$ cat config.mk
export PLATFORM = ihp-sg13g2
export DESIGN_NAME = pipeline_hazard_ctrl
export DESIGN_NICKNAME = d
export VERILOG_FILES = /design/src/rtl/pipeline_hazard_ctrl.sv
export SDC_FILE = /design/constraint.sdc
export NUM_CORES = 1
export LEC_CHECK = 0
export ABC_AREA = 1
export BUFFER_PORTS_ARGS = -buffer_cell sg13g2_buf_2
export CAP_MARGIN = 20
export CORE_ASPECT_RATIO = 1.75
export CORE_UTILIZATION = 50
export DETAILED_ROUTE_END_ITERATION = 16
export GPL_TIMING_DRIVEN = 1
export HOLD_SLACK_MARGIN = 0.06
export PLACE_DENSITY = 0.76
export SLEW_MARGIN = 20
export SYNTH_ARGS = -nofsm -noshare
export SYNTH_HDL_FRONTEND = slang
export SYNTH_SLANG_ARGS = --single-unit
$ cat constraint.sdc
create_clock -name clk -period 2.7 [get_ports clk]
set_input_delay 0.54 -clock clk [delete_from_list [all_inputs] [get_ports clk]]
set_output_delay 0.54 -clock clk [all_outputs]
set_load 0.05 [all_outputs]
$ cat src/rtl/pipeline_hazard_ctrl.sv
// In-order pipeline hazard controller: a per-slot destination scoreboard that drives
// forwarding selects, load-use stalls, redirect flushes and saturating event counters.
module pipeline_hazard_ctrl #(
   parameter int unsigned REG_AW     = 5,
   parameter int unsigned DEPTH      = 3,
   parameter int unsigned LOAD_AVAIL = 3,
   parameter int unsigned CNT_W      = 32,
   localparam int unsigned SEL_W     = $clog2(DEPTH + 1)
) (
   input  logic              clk,
   input  logic              rst_n,
   input  logic              id_valid,
   input  logic [REG_AW-1:0] id_rs1_addr,
   input  logic [REG_AW-1:0] id_rs2_addr,
   input  logic              id_rs1_used,
   input  logic              id_rs2_used,
   input  logic [REG_AW-1:0] id_rd_addr,
   input  logic              id_reg_write,
   input  logic              id_is_load,
   input  logic              ex_redirect,
   output logic              stall_fd,
   output logic              flush_fd,
   output logic              ex_valid,
   output logic [SEL_W-1:0]  fwd_sel_rs1,
   output logic [SEL_W-1:0]  fwd_sel_rs2,
   output logic [CNT_W-1:0]  stall_count,
   output logic [CNT_W-1:0]  flush_count
);

   localparam int unsigned IDX_W = (DEPTH > 2) ? $clog2(DEPTH) : 1;

   // Scoreboard, bit/element k-1 holds slot k (slot 1 = execute)
   logic [DEPTH-1:0]             vld_q, vld_d;
   logic [DEPTH-1:0]             wr_q, wr_d;
   logic [DEPTH-1:0]             ld_q, ld_d;
   logic [DEPTH-1:0][REG_AW-1:0] rd_q, rd_d;

   logic [SEL_W-1:0] fwd1_q, fwd1_d, fwd2_q, fwd2_d;
   logic [CNT_W-1:0] scnt_q, scnt_d, fcnt_q, fcnt_d;

   logic [1:0][REG_AW-1:0] src_addr;
   logic [1:0]             src_req;
   logic [1:0]             src_stall;
   logic [1:0][SEL_W-1:0]  src_sel;
   logic                   adv;

   // Youngest-match search: descending scan so the smallest slot index wins
   always_comb begin
      src_addr  = {id_rs2_addr, id_rs1_addr};
      src_req   = {id_valid && id_rs2_used && (id_rs2_addr != '0),
                   id_valid && id_rs1_used && (id_rs1_addr != '0)};
      src_stall = '0;
      src_sel   = '0;
      for (int unsigned s = 0; s < 2; s++) begin
         for (int unsigned k = DEPTH - 1; k >= 1; k--) begin
            if (src_req[1'(s)] && vld_q[IDX_W'(k - 1)] && wr_q[IDX_W'(k - 1)] &&
                (rd_q[IDX_W'(k - 1)] == src_addr[1'(s)])) begin
               src_sel[1'(s)]   = SEL_W'(k + 1);
               src_stall[1'(s)] = ld_q[IDX_W'(k - 1)] && ((k + 1) < LOAD_AVAIL);
            end
         end
      end
   end

   assign flush_fd = ex_redirect;
   assign stall_fd = (|src_stall) && !ex_redirect;
   assign adv      = !stall_fd && !flush_fd && id_valid;

   // Slot shift: slot 1 takes decode or a bubble, older slots always advance
   always_comb begin
      vld_d = {vld_q[DEPTH-2:0], adv};
      wr_d  = {wr_q[DEPTH-2:0], adv && id_reg_write};
      ld_d  = {ld_q[DEPTH-2:0], adv && id_is_load};
      rd_d  = {rd_q[DEPTH-2:0], adv ? id_rd_addr : REG_AW'(0)};
      fwd1_d = adv ? src_sel[0] : '0;
      fwd2_d = adv ? src_sel[1] : '0;
      scnt_d = scnt_q;
      fcnt_d = fcnt_q;
      if (stall_fd && (scnt_q != '1)) scnt_d = scnt_q + CNT_W'(1);
      if (flush_fd && (fcnt_q != '1)) fcnt_d = fcnt_q + CNT_W'(1);
   end

   always_ff @(posedge clk or negedge rst_n) begin
      if (!rst_n) begin
         vld_q  <= '0;
         wr_q   <= '0;
         ld_q   <= '0;
         rd_q   <= '0;
         fwd1_q <= '0;
         fwd2_q <= '0;
         scnt_q <= '0;
         fcnt_q <= '0;
      end else begin
         vld_q  <= vld_d;
         wr_q   <= wr_d;
         ld_q   <= ld_d;
         rd_q   <= rd_d;
         fwd1_q <= fwd1_d;
         fwd2_q <= fwd2_d;
         scnt_q <= scnt_d;
         fcnt_q <= fcnt_d;
      end
   end

   assign ex_valid    = vld_q[0];
   assign fwd_sel_rs1 = fwd1_q;
   assign fwd_sel_rs2 = fwd2_q;
   assign stall_count = scnt_q;
   assign flush_count = fcnt_q;

endmodule

# After elaboration in Yosys (flattened, before gate mapping)
# Index checks and enable logic that the tools add are counted.
# classes
add_sub_neg	2
mul	0
div	0
order_cmp	0
n_eq_ne	6
n_shift	0
n_mux	9
bitwise_logic	0
reduce_logical	28
# op_table
operator	count
32-bit by 1-bit adder with 32-bit output (second input constant)	2
32-bit != test (second input constant)	2
1-bit logical AND	23
5-bit equality test	4
2-bit 2-to-1 mux	6
5-bit nonzero test	2
5-bit 2-to-1 mux	1
1-bit zero test	2
1-bit 2-to-1 mux	2
2-bit OR reduction	1
# word_totals
regBits	83
latchBits	0
ram_bits	0
rom_bits	0
in_bits	23
output_inout_bits	71
elab_cells	54
mem_count	0

# Longest topological paths before layout
# Gate-level depths: netlist (run 1).
# logic_depth
depth_word	12
mapped_depth	22
mapped_depth_nobuf	20

# Worst setup path after synthesis (run 1)
# No wires, ideal clock.
# synth_path
path_type	flip-flop to flip-flop
startpoint	reg fcnt_q[1], in the netlist flush_count[1]
endpoint	reg fcnt_q[5], in the netlist flush_count[5]
setup_time_ns	0.117
t_arrival_ns	2.730
required_ns	2.583
setup_slack_ns	-0.147
stages_incl_launch_ff	23
path_buffers	2
path_cell_list	dfrbpq_1 > nand2_2 > nor2b_2 > nand2_2 > nor2b_2 > nand3_1 > nor2b_2 > nand2_2 > nor2b_2 > nand4_1 > nor2b_2 > nand4_1 > nor3_2 > nand4_1 > nor3_2 > nand4_1 > nor2_2 > nand2_2 > nand2_2 > buf_8 > buf_16 > nand2_2 > nand2_2
# synth_between
elab_chain_cells	2
# synth_rtl
item	line_no	text
start: declaration	39	logic [CNT_W-1:0] scnt_q, scnt_d, fcnt_q, fcnt_d;
start signal: assignment	101	fcnt_q <= fcnt_d;
branches (longest 2 deep; another with 32-bit by 1-bit adder with 32-bit output)	--	
# Several ways; the timed one is not identified.
# A chain may end at the register's enable or synchronous reset.

# Worst setup path in the final report (run 1)
# layout_path
startpoint	reg scnt_q[1], in the netlist stall_count[1]
endpoint	reg scnt_q[2], in the netlist stall_count[2]
# layout_between
elab_chain_cells	2
# layout_rtl
item	line_no	text
start: declaration	39	
start signal: assignment	100	scnt_q <= scnt_d;
branches (longest 2 deep; another with 32-bit by 1-bit adder with 32-bit output)	--	
# Several ways; the timed one is not identified.

==> results.cfg, run 1 <==
[run_status]
status = finished with violations
violations = max-fanout violations, negative setup slack

[yosys]
yosysWarnings = 1
synthFlopType = dfrbpq_1
synth_top_area_share_pct = 49.2
synth.cells.most_frequent = 118 x nand2_1, 83 x dfrbpq_1, 56 x inv_1
synthCells = 522
yosysSeqAreaShare_pct = 49.2
avgSynthCellArea_um2 = 15.8
synth_area_leader_cell = dfrbpq_1
synth-seq-cells = 83
synth_most_common_cell = nand2_1
synth_area_um2 = 8260
synth_area_leaders = dfrbpq_1 49%, nand2_1 10%, nand2_2 5.9%
synth.distinct_cells = 23
syn_nets = 545

[route]
drc = 0
wirelength_um = 16900
vias = 4101
routed_via_density = 5.59
wl_metal2_um = 10400
drt-initial-drc-count = 268
route.metal4.wl_um = 651
detail-route-antenna-nets = 0
wl_per_cell_um = 23.1
dr.pass1.iters = 4
wl_metal3_um = 5920

[setup_path]
crit_path_start = stall_count[1]$_DFFE_PN0P_
regToRegStartpoint = stall_count[1]$_DFFE_PN0P_
cp_max_fo = 6
cp_num_buf_inv = 7
critical_path_class = reg -> reg
cp.depth = 23
cp-end-kind = flip-flop
critPathArrivalTime_ps = 2880
startpoint_type = flip-flop
crit_slowest_cell = dfrbpq_2
worstPathRequired_ps = 2870
max_stage_delay_ps = 210
r2r_end = stall_count[2]$_DFFE_PN0P_
crit_top_cell = nor3_2
rrSetupSlack_ps = -7
crit_path_cell_trace = nand2_2 -> nor3_2 -> nand4_1 -> buf_2 -> nor3_2 -> nand4_1 -> buf_2 -> nor3_2 -> nand4_1 -> nor3_2 -> nand4_1 -> buf_2 -> nor3_2 -> nand3_1 -> buf_1 -> nor2_2 -> nand3_1 -> buf_1 -> buf_8 -> buf_8 -> nand3_1 -> nand2_1 -> nand2_1
rr_worst_depth = 23
crit_family = simple AND/OR/NAND/NOR gates

[die]
rows = 44
start_util_pct = 51.5
die_y_um = 205
core_area_um2 = 16000
io_pins = 94
die_area_um2 = 27100
die_w_um = 132
nWellTaps = 0

[grt]
grt.total_usage_pct = 8.16
grt_first_pass_wirelength_um = 24800
antenna_found_initial = 0
gr-total-overflow = 0
grt_max_degree = 17
grt_pass1_vias = 3723

[sta]
timing.slew.headroom_pct = 90.2
drv_fanout = 1
min_period_ps = 2710
setup_viol = 6
rsz0062_at_grt = true
final_max_slew_viol_count = 0
hold_viol = 0
whs_ps = 215
fin_ws_ps = -7.18
finClkSkew_ps = 18.8
worst_pin_slew_ps = 246
period_share_pct = 100
max_freq_mhz = 369

[clock_tree]
clk_latency_ps = 300
clock-root-buffer = buf_8
clk_pin_slew_ps = 30
cts_tree = built
clock_path_buffers = 2
cts_sinks = 83
postCtsHoldBufs = 0
cts_made_buffers = 17
cts-htree-levels = 4

[min_path]
hold_path_startpoint = wr_q[0]$_DFF_PN0_
whs_endpoint = wr_q[1]$_DFF_PN0_
hold_path_depth = 0
hold_class = reg -> reg

[power]
p_comb_share_pct = 8.0
max-vdd-ir-drop_mv = 5.45
switchingPower_mw = 0.584
clkPwrFrac_pct = 39.5
fin_total_pwr_mw = 3.32
swShare_pct = 17.6
p_per_area_nw_per_um2 = 311
p_int_mw = 2.73
power.leakage_nw = 411
seqPwrFrac_pct = 52.6

[final_layout]
drive_gt1_share_pct = 29.3
final_nets = 743
post-route-util_pct = 66.4
nFillCells = 775
syn_to_final_growth_pct = 29.0
antennaDiodeCount = 0

[place]
place_ws_ps = -164
dpl.hpwl_um = 12500
gp_congestion = 0.490
numPortBuffers = 93

[job]
max-cap-violations = 0
[power by group through the flow]
| stage | logic (mW) | registers (mW) | clock network, mW |
|---|---|---|---|
| after floorplan | 0.109 | 1.82 | 0 |
| after global placement | 0.231 | 1.77 | 0 |
| after detailed placement | 0.234 | 1.77 | 0 |
| after CTS | 0.236 | 1.75 | 1.33 |
| after global routing | 0.282 | 1.75 | 1.38 |
| final | 0.264 | 1.74 | 1.31 |
[state kept, by name, indices dropped and copies added, names as in the netlist]
name         count
flush_count     32
ld_q             1
stall_count     32
fwd_sel_rs2      2
wr_q             2
fwd_sel_rs1      2
rd_d            10
vld_q            2
[through the flow]
| stage | std cells | setup TNS [ps] | area [um2] |
|---|---|---|---|
| floorplan | 522 | -610 | 8270 |
| global placement | 644 | -1640 | 9120 |
| detailed placement | 644 | -5010 | 9120 |
| CTS | 685 | 0 | 10100 |
| global route | 733 | -7550 | 10700 |
| finish | 733 | -27.0 | 10700 |
[worst max-delay path by stage]
| stage | slack (ps) | endpoint |
|---|---|---|
| 6_report | -7 | stall_count[2]$_DFFE_PN0P_ |
| 4_1_cts | 3 | flush_count[23]$_DFFE_PN0P_ |
| 3_5_place_dp | -160 | stall_count[5]$_DFFE_PN0P_ |
| 2_1_floorplan | -40 | flush_count[5]$_DFFE_PN0P_ |
| 5_1_grt | -190 | stall_count[7]$_DFFE_PN0P_ |
| 3_3_place_gp | -80 | stall_count[6]$_DFFE_PN0P_ |
[logic make-up after synthesis]
kind of cell / after synthesis / synth area share, %
flip-flops: 83 / 49.2
buffers and inverters: 76 / 7.95
AO/OA/AOI/OAI: 14 / 1.60
AND/OR/NAND/NOR: 302 / 33.0
XOR/XNOR: 47 / 8.26
[final cells by class]
type	count	area, um2	share of cell area [%]
inverter	56	307	2.88
multi-input combinational	363	3580	33.6
timing repair buffer	199	1860	17.4
sequential	83	4080	38.2
clock inverter	13	70.8	0.664
clock buffer	19	764	7.17
[cells in the final DEF, fill, tap and decap left out]
cell,n
buf_8,11
nor2b_2,5
a21oi_1,9
nand4_1,36
buf_4,9
inv_1,68
o21ai_1,4
nor2_2,2
nor3_1,12
nand2b_1,1
nor4_1,1
xnor2_1,19
nand2_2,54
nand3_1,42
nand2_1,109
nor3_2,9
xor2_1,28
dfrbpq_2,5
inv_2,1
buf_2,102
buf_1,80
nor2_1,15
dfrbpq_1,78
a21oi_2,1
nor2b_1,16
buf_16,16
[worst reg2reg max path: cells and delay by family (launching register included)]
family                 cells  stage delay [ps]
DFF                        1              210
buffers and inverters      7              730
and+or+nand+nor           16             1630
[timing repair]
action / in CTS / in global routing
setup buffers: 9 / 50
setup endpoints to repair: 57 / 64
gates resized for setup: 7 / 47
pin swaps: 5 / 16
[metal layers]
| layer | vias to the layer above | share of wire [%] | GRT usage, % |
|---|---|---|---|
| Metal1 | 2168 | - | - |
| Metal2 | 1815 | 61 | 24.1 |
| Metal3 | 116 | 35 | 10.3 |
| Metal4 | 2 | 3.8 | 0 |
| Metal5 | - | 0.089 | 0 |
No activity file was read; power rests on OpenSTA's default activity.
==> run 2, diff against run 1 <==
- BUFFER_PORTS_ARGS: -buffer_cell sg13g2_buf_2 -> default
- CTS_CLUSTER_SIZE: default -> 7
- DONT_BUFFER_PORTS: default -> 1
- GPL_TIMING_DRIVEN: 1 -> 0
- PLACE_DENSITY: 0.76 -> 0.69
==> run 2 against run 1 <==
  * Maximum frequency decreased by 12%
  * Global-route usage rose by 3.5 points
  * Sequential share of layout area decreased by 4.2 points
  * The run still ends with max-fanout violations, negative setup slack unresolved
  * Wire length grew 40%
  * Final area rose by 13%
  * Critical path type unchanged
==> results.cfg, run 2 (same netlist as run 1, synthesis figures left out) <==
[setup_path]
cp_max_fo = 8
crit_slowest_cell = dfrbpq_2
worstPathRequired_ps = 2870
max_stage_delay_ps = 290
startpoint_type = flip-flop
critical_path_class = reg -> reg
critPathArrivalTime_ps = 3260
crit_top_cell = nor3_2
cp-end-kind = flip-flop

[sta]
fin_ws_ps = -387
min_period_ps = 3090
whs_ps = 201
max_freq_mhz = 324
rsz0062_at_grt = true
worst_pin_slew_ps = 346
setup_viol = 63
finClkSkew_ps = 5.23
hold_viol = 0
period_share_pct = 114
timing.slew.headroom_pct = 86.2
drv_fanout = 1
final_max_slew_viol_count = 0

[grt]
grt_max_degree = 84
grt_first_pass_wirelength_um = 34600
grt.total_usage_pct = 11.7
grt_pass1_vias = 4758
antenna_found_initial = 0
gr-total-overflow = 0

[final_layout]
drive_gt1_share_pct = 23.3
layout_common_cells = 221 x buf_1, 84 x nand2_2, 79 x nand2_1
finalNonFillerCells = 801
syn_to_final_growth_pct = 45.2
nFillCells = 618
seq_area_um2 = 4080
final_nets = 811
mostFrequentLayoutCell = buf_1
antennaDiodeCount = 0
post-route-util_pct = 74.7
multiInputGateArea_um2 = 3720

[route]
drc = 0
route.metal4.wl_um = 3610
drt-initial-drc-count = 505
wl_per_cell_um = 29.7
wl_metal2_um = 12600
dr.pass1.iters = 6
vias = 4944
detail-route-antenna-nets = 0
routed_via_density = 6.17
wl_metal3_um = 7560
wirelength_um = 23800

[clock_tree]
clock-root-buffer = buf_8
clk_latency_ps = 300
cts_made_buffers = 17
cts_sinks = 83
postCtsHoldBufs = 0
cts-htree-levels = 4
cts_tree = built
clk_pin_slew_ps = 30
clock_path_buffers = 2

[die]
die_y_um = 205
io_pins = 94
nWellTaps = 0
core_area_um2 = 16000
start_util_pct = 51.5
rows = 44
die_w_um = 132
die_area_um2 = 27100

[place]
dpl.hpwl_um = 11700
numPortBuffers = 0
dp.cells = 541
gp_congestion = 0.497
place_ws_ps = -1110

[job]
max-cap-violations = 0

[run_status]
violations = max-fanout violations, negative setup slack
status = finished with violations

[power]
p_per_area_nw_per_um2 = 279
power.leakage_nw = 370
max-vdd-ir-drop_mv = 4.32

[min_path]
hold_class = reg -> reg
[run 2: changes by cell type in the layout (fill, tap and decap cells not counted), moves of 7 or more]
| cell | previous run | this run |
|---|---|---|
| nand2_2 | 54 | 84 |
| buf_1 | 80 | 221 |
| nor2_2 | 2 | 9 |
| nand2_1 | 109 | 79 |
| buf_16 | 16 | 39 |
| buf_2 | 102 | 9 |
| nor2_1 | 15 | 8 |
[run 2: repair_timing]
action                     in CTS  in global routing
setup buffers                 253                 56
pin swaps                      51                 41
hold endpoints to repair        0                  0
setup endpoints to repair      65                 65
cloned                          0                  0
gates resized for setup       104                 60
[run 2: layout make-up]
type | count | share of cell area (%)
Buffer | 17 | 3.27
Inverter | 56 | 2.63
Multi-Input combinational cell | 363 | 31.0
Clock inverter | 13 | 0.590
Timing Repair Buffer | 250 | 22.1
Sequential cell | 83 | 34.0
Clock buffer | 19 | 6.37
[run 2: metrics by stage]
stage | TNS [ps] | total power [mW] | area [um2]
2_1_floorplan | -610 | 1.93 | 8270
3_3_place_gp | -28990 | 1.95 | 8270
3_5_place_dp | -50080 | 1.96 | 8400
4_1_cts | -3480 | 3.32 | 11600
5_1_grt | -25960 | 3.42 | 12000
6_report | -15440 | 3.34 | 12000
[run 2: final timing paths]
check	from	to	slack, ps	cells past startpoint
worst max-delay path	stall_count[0]$_DFFE_PN0P_	stall_count[17]$_DFFE_PN0P_	-390	25
worst min-delay path	wr_q[0]$_DFF_PN0_	wr_q[1]$_DFF_PN0_	200	0
worst max register to register	stall_count[0]$_DFFE_PN0P_	stall_count[17]$_DFFE_PN0P_	-390	25
worst min register to register	wr_q[0]$_DFF_PN0_	wr_q[1]$_DFF_PN0_	200	0
max in group asynchronous	rst_n	stall_count[25]$_DFFE_PN0P_	2280	0
min in group asynchronous	rst_n	flush_count[18]$_DFFE_PN0P_	350	0
[run 2: report_power, final]
group / switching, mW / internal (mW)
Sequential: 0.0988 / 1.72
Clock: 0.436 / 0.909
Combinational: 0.0675 / 0.109
[run 2: worst max-delay path: cells and delay by family (launching register included)]
kind                   cells  cell delay [ps]
flip-flops                 1              290
buffers and inverters      9              940
AND/OR/NAND/NOR           16             1740
[run 2: routing by layer]
layer | track usage (%) | vias up | share of wire [%]
Metal3 | 12.9 | 409 | 32
Metal5 | 0 | - | 0.067
Metal4 | 3.80 | 8 | 15
Metal2 | 33.2 | 2230 | 53
Metal1 | - | 2297 | -
==> run 3, diff against run 2 <==
- CELL_PAD_IN_SITES_DETAIL_PLACEMENT: default -> 1
- CELL_PAD_IN_SITES_GLOBAL_PLACEMENT: default -> 2
- CORE_UTILIZATION: 50 -> 37
- PLACE_DENSITY: 0.69 -> 0.77
==> run 3 against run 2 <==
  * The run still ends with max-fanout violations, negative setup slack unresolved
  * Clock-buffer cell count is 2 lower
  * Maximum frequency rose by 4.6%
  * Non-clock buffer count down 121
  * Combinational power down 7%
  * Global-route usage shrank 3.7 points
  * Largest cell class unchanged
  * Sequential power hardly changed
  * Clock power barely moved
  * Register-to-register slack better by 140 ps
  * Wire length decreased by 15%
  * Sequential cell count is the same
  * Total power shrank 1.0%
==> results.cfg, run 3 (same netlist as run 1, synthesis figures left out) <==
[final_layout]
multiInputGateArea_um2 = 3670
nFillCells = 1463
syn_to_final_growth_pct = 32.5
mostFrequentLayoutCell = buf_1
final_nets = 690
drive_gt1_share_pct = 25.2
antennaDiodeCount = 0
layout_common_cells = 96 x buf_1, 89 x nand2_1, 75 x dfrbpq_1
seq_area_um2 = 4080

[sta]
rsz0062_at_grt = true
max_freq_mhz = 339
finClkSkew_ps = 7.75
period_share_pct = 109
min_period_ps = 2950
worst_pin_slew_ps = 345
final_max_slew_viol_count = 0
whs_ps = 218
hold_viol = 0
setup_viol = 60
fin_ws_ps = -250
timing.slew.headroom_pct = 86.2
setup_tns_ps = -7700
drv_fanout = 1

[die]
die_area_um2 = 34400
io_pins = 94
start_util_pct = 38.2
die_y_um = 233
die_w_um = 148
core_area_um2 = 21700
nWellTaps = 0
rows = 51

[setup_path]
cp-end-kind = flip-flop
critPathArrivalTime_ps = 3120
crit_slowest_cell = dfrbpq_2
worstPathRequired_ps = 2870
critical_path_class = reg -> reg
max_stage_delay_ps = 290
startpoint_type = flip-flop
crit_top_cell = nor2b_2
cp_max_fo = 8

[route]
dr.pass1.iters = 4
drt-initial-drc-count = 239
routed_via_density = 5.82
vias = 3949
wl_per_cell_um = 29.7
wl_metal2_um = 12300
route.metal4.wl_um = 401
drc = 0
wl_metal3_um = 7390
wirelength_um = 20100
detail-route-antenna-nets = 0

[clock_tree]
cts_sinks = 83
cts_tree = built
postCtsHoldBufs = 0
cts_made_buffers = 17
clk_latency_ps = 300
cts-htree-levels = 4
clock-root-buffer = buf_8
clk_pin_slew_ps = 30
clock_path_buffers = 2

[power]
clkPwrFrac_pct = 40.0
seqPwrFrac_pct = 55.0
max-vdd-ir-drop_mv = 5.12
p_int_mw = 2.72
swShare_pct = 17.7
p_comb_share_pct = 4.9
fin_total_pwr_mw = 3.31
power.leakage_nw = 679
p_per_area_nw_per_um2 = 302
switchingPower_mw = 0.585

[place]
numPortBuffers = 0
gp_congestion = 0.489
place_ws_ps = -1200
dpl.hpwl_um = 13600

[grt]
grt_pass1_vias = 4076
antenna_found_initial = 0
gr-total-overflow = 0
grt.total_usage_pct = 7.96
grt_first_pass_wirelength_um = 30600
grt_max_degree = 84

[run_status]
violations = max-fanout violations, negative setup slack
status = finished with violations

[job]
max-cap-violations = 0

[min_path]
hold_class = reg -> reg
run 3: changes by cell type in the layout (fill, tap and decap cells not counted), moves of 3 or more:
cell	change
buf_1	-125
inv_1	+5
nor2_1	+5
inv_2	-5
buf_16	-3
nand2_1	+10
nand2_2	-10
buf_2	+5
nor2_2	-5
run 3: final timing paths:
kind / slack [ps] / from / cells past startpoint / end
hold reg to reg: 220 / wr_q[0]$_DFF_PN0_ / 0 / wr_q[1]$_DFF_PN0_
hold / removal: 220 / wr_q[0]$_DFF_PN0_ / 0 / wr_q[1]$_DFF_PN0_
setup / recovery: -250 / flush_count[2]$_DFFE_PN0P_ / 26 / flush_count[7]$_DFFE_PN0P_
min in group asynchronous: 350 / rst_n / 0 / flush_count[20]$_DFFE_PN0P_
max in group asynchronous: 2300 / rst_n / 0 / stall_count[1]$_DFFE_PN0P_
setup reg to reg: -250 / flush_count[2]$_DFFE_PN0P_ / 26 / flush_count[7]$_DFFE_PN0P_
run 3: cell type report:
cell class / count / area share [%]
multi-input combinational: 363 / 33.5
timing repair buffer: 130 / 15.8
clock buffer: 17 / 6.84
inverter: 56 / 2.80
clock inverter: 13 / 0.646
buffer: 16 / 3.08
sequential: 83 / 37.3
run 3: power groups by stage:
stage | clock, mW | combinational, mW | sequential [mW]
final | 1.32 | 0.163 | 1.82
after floorplan | 0 | 0.109 | 1.82
after global placement | 0 | 0.119 | 1.83
after global routing | 1.40 | 0.175 | 1.83
after detailed placement | 0 | 0.128 | 1.84
after CTS | 1.35 | 0.153 | 1.82
run 3: worst max-delay path: cells and delay by family, from the launching register on:
| family | cells | cell delay [ps] |
|---|---|---|
| flops | 1 | 290 |
| compound gates | 1 | 70 |
| buf+inv | 8 | 840 |
| simple gates | 17 | 1590 |
run 3: metal layers:
metal | vias to the layer above | GRT usage [%] | share of wire, %
Metal2 | 1831 | 22.4 | 61
Metal4 | 0 | 0.182 | 2.0
Metal3 | 65 | 10.5 | 37
Metal1 | 2053 | - | -
Metal5 | - | 0 | 0
run 3: repair_timing:
action                     4_1_cts  5_1_grt
setup endpoints to repair       65       65
resized for setup               75       55
pin swaps                       38       24
setup buffers                  109       36
run 3: per-stage QoR:
stage                     cell area (um2)  utilization, %  std cells
final                               10900            50.6        678
after global routing                10900            50.6        678
after CTS                           10400            48.2        658
after detailed placement             8400            38.8        541
after global placement               8270            38.2        522
after floorplan                      8270               -        522
